**src/rtl/logic_result_buffer.sv**
```systemverilog
// Two-entry result FIFO for the logic unit. It stores each result together with
// its opcode and flags (zero, msb, parity), which are computed when the entry is pushed.
module logic_result_buffer #(
  parameter int unsigned WIDTH = 4,
  parameter int unsigned CNT_W = 8
) (
  input  logic             clk,
  input  logic             rst_n,
  input  logic             in_valid,
  output logic             in_ready,
  input  logic [WIDTH-1:0] in_result,
  input  logic [1:0]       in_op,
  output logic             out_valid,
  input  logic             out_ready,
  output logic [WIDTH-1:0] out_result,
  output logic [1:0]       out_op,
  output logic             out_zero,
  output logic             out_msb,
  output logic             out_parity,
  output logic [1:0]       level,
  output logic [CNT_W-1:0] acc_count
);

  typedef struct packed {
    logic [WIDTH-1:0] result;
    logic [1:0]       op;
    logic             zero;
    logic             msb;
    logic             parity;
  } entry_t;

  entry_t           mem_q [2];
  entry_t           mem_d [2];
  logic             wr_ptr_q, wr_ptr_d;
  logic             rd_ptr_q, rd_ptr_d;
  logic [1:0]       level_q, level_d;
  logic [CNT_W-1:0] acc_q, acc_d;
  logic             rdy_q, rdy_d;
  logic             push;
  logic             pop;
  entry_t           new_entry;
  entry_t           head;

  // in_ready comes from a flop that mirrors (level != 2). This keeps it low
  // during reset and means out_ready has no combinational path to it.
  assign in_ready  = rdy_q;
  assign out_valid = (level_q != 2'd0);
  assign push      = in_valid & rdy_q;
  assign pop       = out_valid & out_ready;

  always_comb begin
    new_entry        = '0;
    new_entry.result = in_result;
    new_entry.op     = in_op;
    new_entry.zero   = (in_result == '0);
    new_entry.msb    = in_result[WIDTH-1];
    new_entry.parity = ^in_result;
  end

  always_comb begin
    mem_d    = mem_q;
    wr_ptr_d = wr_ptr_q;
    rd_ptr_d = rd_ptr_q;
    level_d  = level_q;
    acc_d    = acc_q;
    if (push) begin
      mem_d[wr_ptr_q] = new_entry;
      wr_ptr_d        = ~wr_ptr_q;
      acc_d           = acc_q + 1'b1;
    end
    if (pop) begin
      rd_ptr_d = ~rd_ptr_q;
    end
    case ({push, pop})
      2'b10:   level_d = level_q + 2'd1;
      2'b01:   level_d = level_q - 2'd1;
      default: level_d = level_q;
    endcase
    rdy_d = (level_d != 2'd2);
  end

  always_ff @(posedge clk) begin
    if (!rst_n) begin
      wr_ptr_q <= 1'b0;
      rd_ptr_q <= 1'b0;
      level_q  <= '0;
      acc_q    <= '0;
      rdy_q    <= 1'b0;
    end else begin
      wr_ptr_q <= wr_ptr_d;
      rd_ptr_q <= rd_ptr_d;
      level_q  <= level_d;
      acc_q    <= acc_d;
      rdy_q    <= rdy_d;
    end
  end

  // Storage is not reset. Its contents are masked at the outputs while the FIFO is empty.
  always_ff @(posedge clk) begin
    mem_q <= mem_d;
  end

  always_comb begin
    head       = mem_q[rd_ptr_q];
    out_result = '0;
    out_op     = '0;
    out_zero   = 1'b0;
    out_msb    = 1'b0;
    out_parity = 1'b0;
    if (out_valid) begin
      out_result = head.result;
      out_op     = head.op;
      out_zero   = head.zero;
      out_msb    = head.msb;
      out_parity = head.parity;
    end
  end

  assign level     = level_q;
  assign acc_count = acc_q;

endmodule

```
**config.mk**
```make
export PLATFORM = asap7
export DESIGN_NAME = logic_result_buffer
export DESIGN_NICKNAME = d
export VERILOG_FILES = /design/src/rtl/logic_result_buffer.sv
export SDC_FILE = /design/constraint.sdc
export NUM_CORES = 1
export LEC_CHECK = 0
export BUFFER_PORTS_ARGS = -buffer_cell BUFx2_ASAP7_75t_R
export CAP_MARGIN = 0
export CORE_MARGIN = 2
export CORE_UTILIZATION = 59
export CORNER = BC
export DETAILED_ROUTE_END_ITERATION = 10
export GPL_TIMING_DRIVEN = 0
export MAX_ROUTING_LAYER = M5
export PLACE_DENSITY_LB_ADDON = 0.1
export SLEW_MARGIN = 10
export SYNTH_ARGS = -nofsm -noshare
export SYNTH_HDL_FRONTEND = slang
export SYNTH_SLANG_ARGS = --single-unit
```
**constraint.sdc**
```tcl
# times in ps, capacitances in fF
create_clock -name clk -period 248 [get_ports clk]
set_clock_uncertainty 5 [all_clocks]
set_input_delay 24.8 -clock clk [delete_from_list [all_inputs] [get_ports clk]]
set_output_delay 24.8 -clock clk [all_outputs]
set_load 10 [all_outputs]
```
==> results.md, run 1 <==
- Reg2Reg Launch Point: in_ready
- Post-DP HPWL: 296 um
- Most frequent cells after synthesis: DFFHQNx1 (29), INVx1 (21), NAND2x1 (18)
- Post-place setup slack: 59.4 ps
- Die extent in x: 9.92 um
- Worst hold path type: input pin to flip-flop
- Dpl cells: 234
- Flop2flop setup slack: 80 ps
- Seq pwr share: 46.9%
- NumNets Final: 214
- ANT cells: 0
- Setup crit start kind: flip-flop
- Crit Path Category: flip-flop to output pin
- Top cell type's share of synthesized area: 40.8%
- Total wire length: 383 um
- Leakage: 16.4 nW
- Synth cell types: 29
- CTS tree: done
- Count leader, synth: DFFHQNx1
- H-tree depth: 2
- Area contributors post-synth: DFFHQNx1 (41%), NAND2x1 (7.6%), OA211x2 (5.1%)
- Most frequent CP cell: BUFx2
- #FFs+latches synth: 29
- Unrepaired setup endpoints after global routing: no
- Antenna-violating nets left: 0
- Crit end category: output pin
- Max-Cap Viols: 0
- Vias in the first global route: 1,428
- WL M2: 143 um
- Area delta synth->final: 21.9%
- Worst-Margin Slew: 45.4 ps
- Cell taking the most area after synthesis: DFFHQNx1
- Root cell of the clock tree: BUFx2
- Pwr/cell area: 19,100 nW/um^2
- Post-CTS Setup Inserts: 0
- Clock latency on the worst-skew pair: 36 ps
- Die area: 98.5 um^2
- Fin. Hold Viols: 0
- Synthesis warning total: 1
- Die Ht: 9.92 um
- I/O Pins: 31
- Vias: 1,499
- Fraction of layout cells with a size suffix above 1: 46.8%
- Worst vdd ir: 0.0127 V
- Post-synthesis sequential area ratio: 40.8%
- Hold slack: 1.58 ps
- Setup violators final: 0
- CP Capture Point: out_result[3]
- Worst slew margin: 85.8%
- DR WL/cell: 1.55 um
- Setup slack after layout: 17.1 ps
- Avg Inst Size Synth: 0.127 um^2
- Status: complete, no violations
- Max Fclk: 4330 MHz
- First-pass GRT wire length: 615 um
- Max Buffers Root-to-Sink: 2
- P_sw: 138 uW
- Final min period: 231 ps
- Gr usage total: 6.26%
- Largest net degree at the start of global routing: 11
- Worst Setup SP: level[0]
- Internal power: 344 uW
- Hold depth: 2
- CTS clk-pin slew, worst paths: 21 ps
- Post-CTS sizing: 0
- Logic pwr share: 25.0%
- Post-DR vias/cell: 6.07
- Top fanout value on the critical path: 10
- Crit path cell chain: BUFx2, NAND2x1, BUFx2, OA211x2, BUFx2, BUFx2
- Switching Fraction: 28.6%
- Fin Setup TNS: 0 ps
- Clock Power Share: 28.0%
- Routability cong.: 0.562
- Synthesized cell area: 20.7 um^2
- PortBufs: 29
- Drt pass-1 iters: 4
- Core Rows: 21
- Post-synthesis cell count: 163
- Layout Cells excl Fill: 247
- Hold_buf cts: 5
- Num CTS Buffers: 5
- 1st-iter DRT viols: 20
- Net count after synthesis: 173
- CP required: 218 ps
- Fin. max-slew vios: 0
- Arrival @ worst endpoint: 201 ps
- Slowest CP cell: DFFHQNx1
- DR WL M3: 178 um
- R2R cell count: 4
- Reg-to-Reg End: acc_count[7]
- M4 Wirelength: 43 um
- Tcrit/Tclk final: 93.1%
- CP peak stage delay: 37 ps
- Initial Util: 62.6%
- Core Region: 33.1 um^2
- FFs w/ async S/R, synth: 0%
- Drt drc: 0
- Clk sinks: 29
- Dominant synthesized flop cell: DFFHQNx1
- GR Overflow Total: 0
## power groups by stage
stage / logic, mW / registers, mW / clock network (mW)
after detailed placement: 0.119 / 0.233 / 0
after global routing: 0.125 / 0.228 / 0.141
final: 0.121 / 0.226 / 0.135
after floorplan: 0.101 / 0.232 / 0
after global placement: 0.117 / 0.233 / 0
after CTS: 0.121 / 0.227 / 0.137
## critical path, delay by kind of cell, from the launching register on
kind	cells	cell delay (ps)
AOI/OAI and AO/OA	1	31
DFF	1	37
buffers and inverters	4	84
and+or+nand+nor	1	10
## metrics by stage
| stage | power (mW) | utilization (%) | area (um^2) |
|---|---|---|---|
| 2_1_floorplan | 0.334 | - | 20.7 |
| 3_3_place_gp | 0.350 | 72.7 | 24.0 |
| 5_1_grt | 0.494 | 76.3 | 25.2 |
| 3_5_place_dp | 0.353 | 72.7 | 24.0 |
| 6_report | 0.482 | 76.3 | 25.2 |
| 4_1_cts | 0.485 | 76.3 | 25.2 |
## routing by layer
metal / global-route usage [%] / part of all wire [%]
M2: 9.28 / 37
M3: 9.44 / 46
M4: 2.70 / 11
M5: 2.08 / 4.4
M6: - / 0
M7: - / 0
## how the worst min path moves through the flow
| stage | start | end | slack (ps) |
|---|---|---|---|
| floorplan | rst_n | in_ready | 19 |
| global placement | mem_q[2] | mem_q[2] | 30 |
| detailed placement | mem_q[2] | mem_q[2] | 31 |
| CTS | in_result[0] | mem_q[5] | 0.8 |
| global route | in_result[3] | mem_q[8] | 0.3 |
| finish | in_result[0] | mem_q[5] | 2 |
## cells by family after synthesis
family          share of synthesized area [%]
buf+inv                                  9.08
flops                                    40.8
simple gates                             27.0
xor+xnor                                 4.72
compound gates                           18.3
## area by class of cell
class / count / area, um^2
Buffer: 10 / 0.831
Clock buffer: 8 / 0.831
Fill cell: 169 / 7.83
Inverter: 23 / 1.05
Multi-Input combinational cell: 101 / 10.4
Sequential cell: 29 / 8.46
Tap cell: 42 / 1.22
Timing Repair Buffer: 34 / 2.48
## cell usage in the layout (no fill, tap or decap), types with 2 or more instances in the layout
cell and count:
AND2x2 10, AND3x1 9, AO21x1 9, AOI21x1 2, BUFx2 46, BUFx3 2, BUFx4f 2, DFFHQNx1 29
INVx1 21, NAND2x1 18, NOR2x1 2, OA211x2 9, OA21x2 10, OAI21x1 6, OR2x2 3, OR3x1 3
OR4x1 4, OR4x2 2, OR5x1 3, XNOR2x2 4
## registers in the layout, indices dropped and copies added (netlist names)
signal     count
mem_q         16
acc_count      8
in_ready       1
wr_ptr_q       1
level          2
rd_ptr_q       1
Note: power is estimated with default switching activity, not from simulation.
==> run 2, diff against run 1 <==
CELL_PAD_IN_SITES_DETAIL_PLACEMENT = 1   (was unset)
CELL_PAD_IN_SITES_GLOBAL_PLACEMENT = 2   (was unset)
CORE_UTILIZATION = 38   (was 59)
GPL_ROUTABILITY_DRIVEN = 1   (was unset)
==> results.md, run 2 (synthesized netlist as in run 1, its figures left out) <==
- Status: complete, no violations
- GR Overflow Total: 0
- M4 Wirelength: 45 um
- Gr usage total: 5.74%
- Cell family with most CP delay: buffers and inverters
- P_sw: 137 uW
- Post-CTS Setup Inserts: 0
- Fin Setup TNS: 0 ps
- Seq pwr share: 50.3%
- Core Rows: 26
- Initial Util: 40.5%
- Buf/Inv on CP: 4
- Power consumption: 450 uW
- Die Ht: 11.4 um
- Top fanout value on the critical path: 10
- Most frequent CP cell: BUFx2
- Clock latency on the worst-skew pair: 36 ps
- Largest net degree at the start of global routing: 11
- Arrival @ worst endpoint: 202 ps
- ANT cells: 0
- Core Region: 51.2 um^2
- H-tree depth: 2
- Max Fclk: 4310 MHz
- Antenna-violating nets left: 0
- Logic pwr share: 27.0%
- Die extent in x: 11.4 um
- Slowest CP cell: DFFHQNx1
- Setup crit start kind: flip-flop
- Fin. max-slew vios: 0
- Setup violators final: 0
- Die area: 130 um^2
- Tcrit/Tclk final: 93.6%
- 1st-iter DRT viols: 25
- NumNets Final: 213
- Num CTS Buffers: 5
- CTS clk-pin slew, worst paths: 20 ps
- Area delta synth->final: 21.6%
- Final min period: 232 ps
- CTS tree: done
- DR WL/cell: 1.75 um
- Most common cell after layout, fill and taps aside: BUFx2
- Crit Path Category: flip-flop to output pin
- CP required: 218 ps
- Worst slew margin: 85.2%
- Final instance area: 25.2 um^2
- Post-DR vias/cell: 5.74
- Internal power: 313 uW
- Switching Fraction: 30.5%
- WL M2: 179 um
- Hold slack: 2.49 ps
- Crit end category: output pin
- Worst vdd ir: 0.00301 V
- Vias: 1,464
- Fraction of layout cells with a size suffix above 1: 46.3%
- Max Buffers Root-to-Sink: 2
- Crit path cell chain: BUFx2, NAND2x1, BUFx2, OA211x2, BUFx2, BUFx2
- CP peak stage delay: 38 ps
- Fin. Hold Viols: 0
- Leakage: 16.1 nW
- Total wire length: 447 um
- Number of flip-flops in the largest register: 16
- Routability cong.: 0.590
- First-pass GRT wire length: 717 um
- Drt pass-1 iters: 2
- PortBufs: 29
- Unrepaired setup endpoints after global routing: no
- Worst hold path type: input pin to flip-flop
- Clock Power Share: 22.7%
- Largest Register: mem_q
- Post-DP HPWL: 345 um
- Flop2flop setup slack: 80 ps
- Max-Cap Viols: 0
- Clk sinks: 29
- DP Area: 24.3 um^2
- Worst-Margin Slew: 47.5 ps
- Pwr/cell area: 17,900 nW/um^2
- Commonest non-fill, non-tap cells in the layout: BUFx2 (46), DFFHQNx1 (29), INVx1 (21)
- DR WL M3: 205 um
- Vias in the first global route: 1,511
- Drt drc: 0
- Post-CTS sizing: 0
- Root cell of the clock tree: BUFx2
- I/O Pins: 31
## run 2: changes by cell type in the layout (fill, tap and decap cells not counted)
cell | previous run | this run
BUFx12 | 1 | 0
BUFx4f | 2 | 1
## run 2: final timing paths
kind,startpoint,endpoint,cells after the start
worst min-delay path,in_result[3],mem_q[8],2
worst min register to register,mem_q[2],mem_q[2],1
worst max register to register,in_ready,acc_count[7],4
worst max-delay path,level[0],out_result[3],6
## run 2: timing repair
action                                 4_1_cts  5_1_grt
endpoints found under the hold margin        5        1
setup endpoints to repair                    0        0
hold buffers                                 3        1
## run 2: cell type report
cell class,instances,area (um^2)
fill,379,26.0
multi-input combinational,101,10.4
sequential,29,8.46
timing repair buffer,33,2.41
tap,52,1.52
inverter,23,1.05
buffer,10,0.831
clock buffer,7,0.554
## run 2: metal layers
metal  vias to the layer above  part of all wire, %  track usage [%]
M1                         616                    -                -
M2                         783                   40             9.01
M3                          50                   46             8.33
M4                          15                   10             2.98
M5                           0                  3.6             1.27
M6                           0                    0                -
M7                           -                    0                -
## run 2: power by group through the flow
stage | Combinational, mW | Sequential (mW) | Clock (mW)
6_report | 0.121 | 0.227 | 0.102
5_1_grt | 0.127 | 0.228 | 0.110
4_1_cts | 0.122 | 0.227 | 0.104
3_5_place_dp | 0.121 | 0.234 | 0
3_3_place_gp | 0.118 | 0.233 | 0
2_1_floorplan | 0.101 | 0.232 | 0
## run 2: worst reg2reg max path: cells and delay by family, from the launching register on
kind / cells / stage delay (ps)
AO/OA/AOI/OAI: 1 / 12
AND/OR/NAND/NOR: 3 / 92
flip-flops: 1 / 52
## run 2: through the flow
step | instances | worst slack [ps] | utilization, %
5_1_grt | 255 | 8.36 | 49.2
2_1_floorplan | 163 | 40.1 | -
4_1_cts | 254 | 15.2 | 49.1
3_3_place_gp | 244 | 59.1 | 47.5
3_5_place_dp | 244 | 58.1 | 47.5
6_report | 255 | 15.8 | 49.2
==> run 3, diff against run 2 <==
clock period = 290 ps   (was 248 ps; I/O delays follow)
==> results.md, run 3 (synthesized netlist as in run 1, its figures left out) <==
- Crit Path Category: flip-flop to output pin
- Post-DP HPWL: 345 um
- Worst slew margin: 85.1%
- Fraction of layout cells with a size suffix above 1: 46.0%
- Antenna-violating nets left: 0
- Worst hold path type: input pin to flip-flop
- Leakage: 16.0 nW
- Final instance area: 25.1 um^2
- Top fanout value on the critical path: 10
- NumNets Final: 212
- DP Area: 24.3 um^2
- Arrival @ worst endpoint: 203 ps
- Die extent in x: 11.4 um
- Post-CTS Setup Inserts: 0
- ANT cells: 0
- Setup violators final: 0
- Crit end category: output pin
- Pwr/cell area: 15,300 nW/um^2
- Clock latency on the worst-skew pair: 36 ps
- First-pass GRT wire length: 717 um
- Dpl cells: 244
- Core Rows: 26
- Die area: 130 um^2
- Total wire length: 447 um
- Util after Layout: 49.1%
- Unrepaired setup endpoints after global routing: no
- Fillers: 377
- Commonest non-fill, non-tap cells in the layout: BUFx2 (45), DFFHQNx1 (29), INVx1 (21)
- Final min period: 237 ps
- Most common cell after layout, fill and taps aside: BUFx2
- CTS clk-pin slew, worst paths: 20 ps
- Max-Cap Viols: 0
- Drt pass-1 iters: 2
- Num CTS Buffers: 5
- Gr usage total: 5.74%
- I/O Pins: 31
- Vias: 1,465
- Drt drc: 0
- Flop2flop setup slack: 122 ps
- Worst vdd ir: 0.00257 V
- GR Overflow Total: 0
- Post-DR vias/cell: 5.77
- DR WL/cell: 1.76 um
- Core Region: 51.2 um^2
- Area delta synth->final: 21.3%
- Root cell of the clock tree: BUFx2
- Clk sinks: 29
- CTS tree: done
- H-tree depth: 2
- 1st-iter DRT viols: 25
- CP required: 256 ps
- Layout Cells excl Fill: 254
- Setup crit start kind: flip-flop
- Worst-Margin Slew: 47.8 ps
- Power consumption: 385 uW
- Largest Register: mem_q
- Initial Util: 40.5%
- Tcrit/Tclk final: 81.6%
- PortBufs: 29
- Vias in the first global route: 1,511
- Die Ht: 11.4 um
- Fin Setup TNS: 0 ps
- Number of flip-flops in the largest register: 16
- Status: complete, no violations
- Largest net degree at the start of global routing: 11
- Routability cong.: 0.590
- Max Fclk: 4230 MHz
- Max Buffers Root-to-Sink: 2
- Fin. Hold Viols: 0
- Fin. max-slew vios: 0
## run 3: cell types whose count changed in the layout (fill, tap and decap cells not counted), sizes merged
cell,previous run,this run
BUF,50,49
## run 3: final cells by class
| cell class | count | area, um^2 | share of cell area (%) |
|---|---|---|---|
| tap | 52 | 1.52 | 6.04 |
| timing repair buffer | 32 | 2.33 | 9.29 |
| sequential | 29 | 8.46 | 33.7 |
| clock buffer | 7 | 0.554 | 2.21 |
| multi-input combinational | 101 | 10.4 | 41.3 |
| inverter | 23 | 1.05 | 4.18 |
| buffer | 10 | 0.831 | 3.31 |
## run 3: path summary, 6_finish.rpt
check	end	start	cells past startpoint
hold reg to reg	mem_q[2]	mem_q[2]	1
setup reg to reg	acc_count[7]	in_ready	4
hold / removal	mem_q[7]	in_result[2]	2
setup / recovery	out_result[3]	level[0]	6
## run 3: stage by stage
step,hold WS [ps],setup slack (ps)
floorplan,23.5,77.9
global placement,29.6,96.9
detailed placement,30.0,95.9
CTS,5.02,53.0
global route,4.03,46.2
finish,6.15,53.3
## run 3: timing repair
item	CTS	global route
endpoints found under the hold margin	3	0
gates resized for setup	0	0
hold buffers	3	0
## run 3: critical path: stages, from the launching register on
cell      delay (ps)
DFFHQNx1          38
BUFx2             22
NAND2x1           10
BUFx2             24
OA211x2           31
BUFx2             14
BUFx2             24
## run 3: layer usage
| metal | share of wire (%) | vias to the layer above | wire [um] | track usage (%) |
|---|---|---|---|---|
| M7 | 0 | - | 0 | - |
| M6 | 0 | 0 | 0 | - |
| M5 | 3.6 | 0 | 16 | 1.27 |
| M4 | 9.8 | 15 | 44 | 2.98 |
| M3 | 46 | 49 | 206 | 8.33 |
| M2 | 40 | 787 | 180 | 9.01 |
| M1 | - | 614 | - | - |
## run 3: report_power, final
part | switching [mW] | total (mW) | internal (mW) | leakage [nW]
clock network | 0.0515 | 0.0874 | 0.0359 | 0.348
registers | 0.0118 | 0.194 | 0.182 | 4.54
logic | 0.0541 | 0.104 | 0.0494 | 11.1
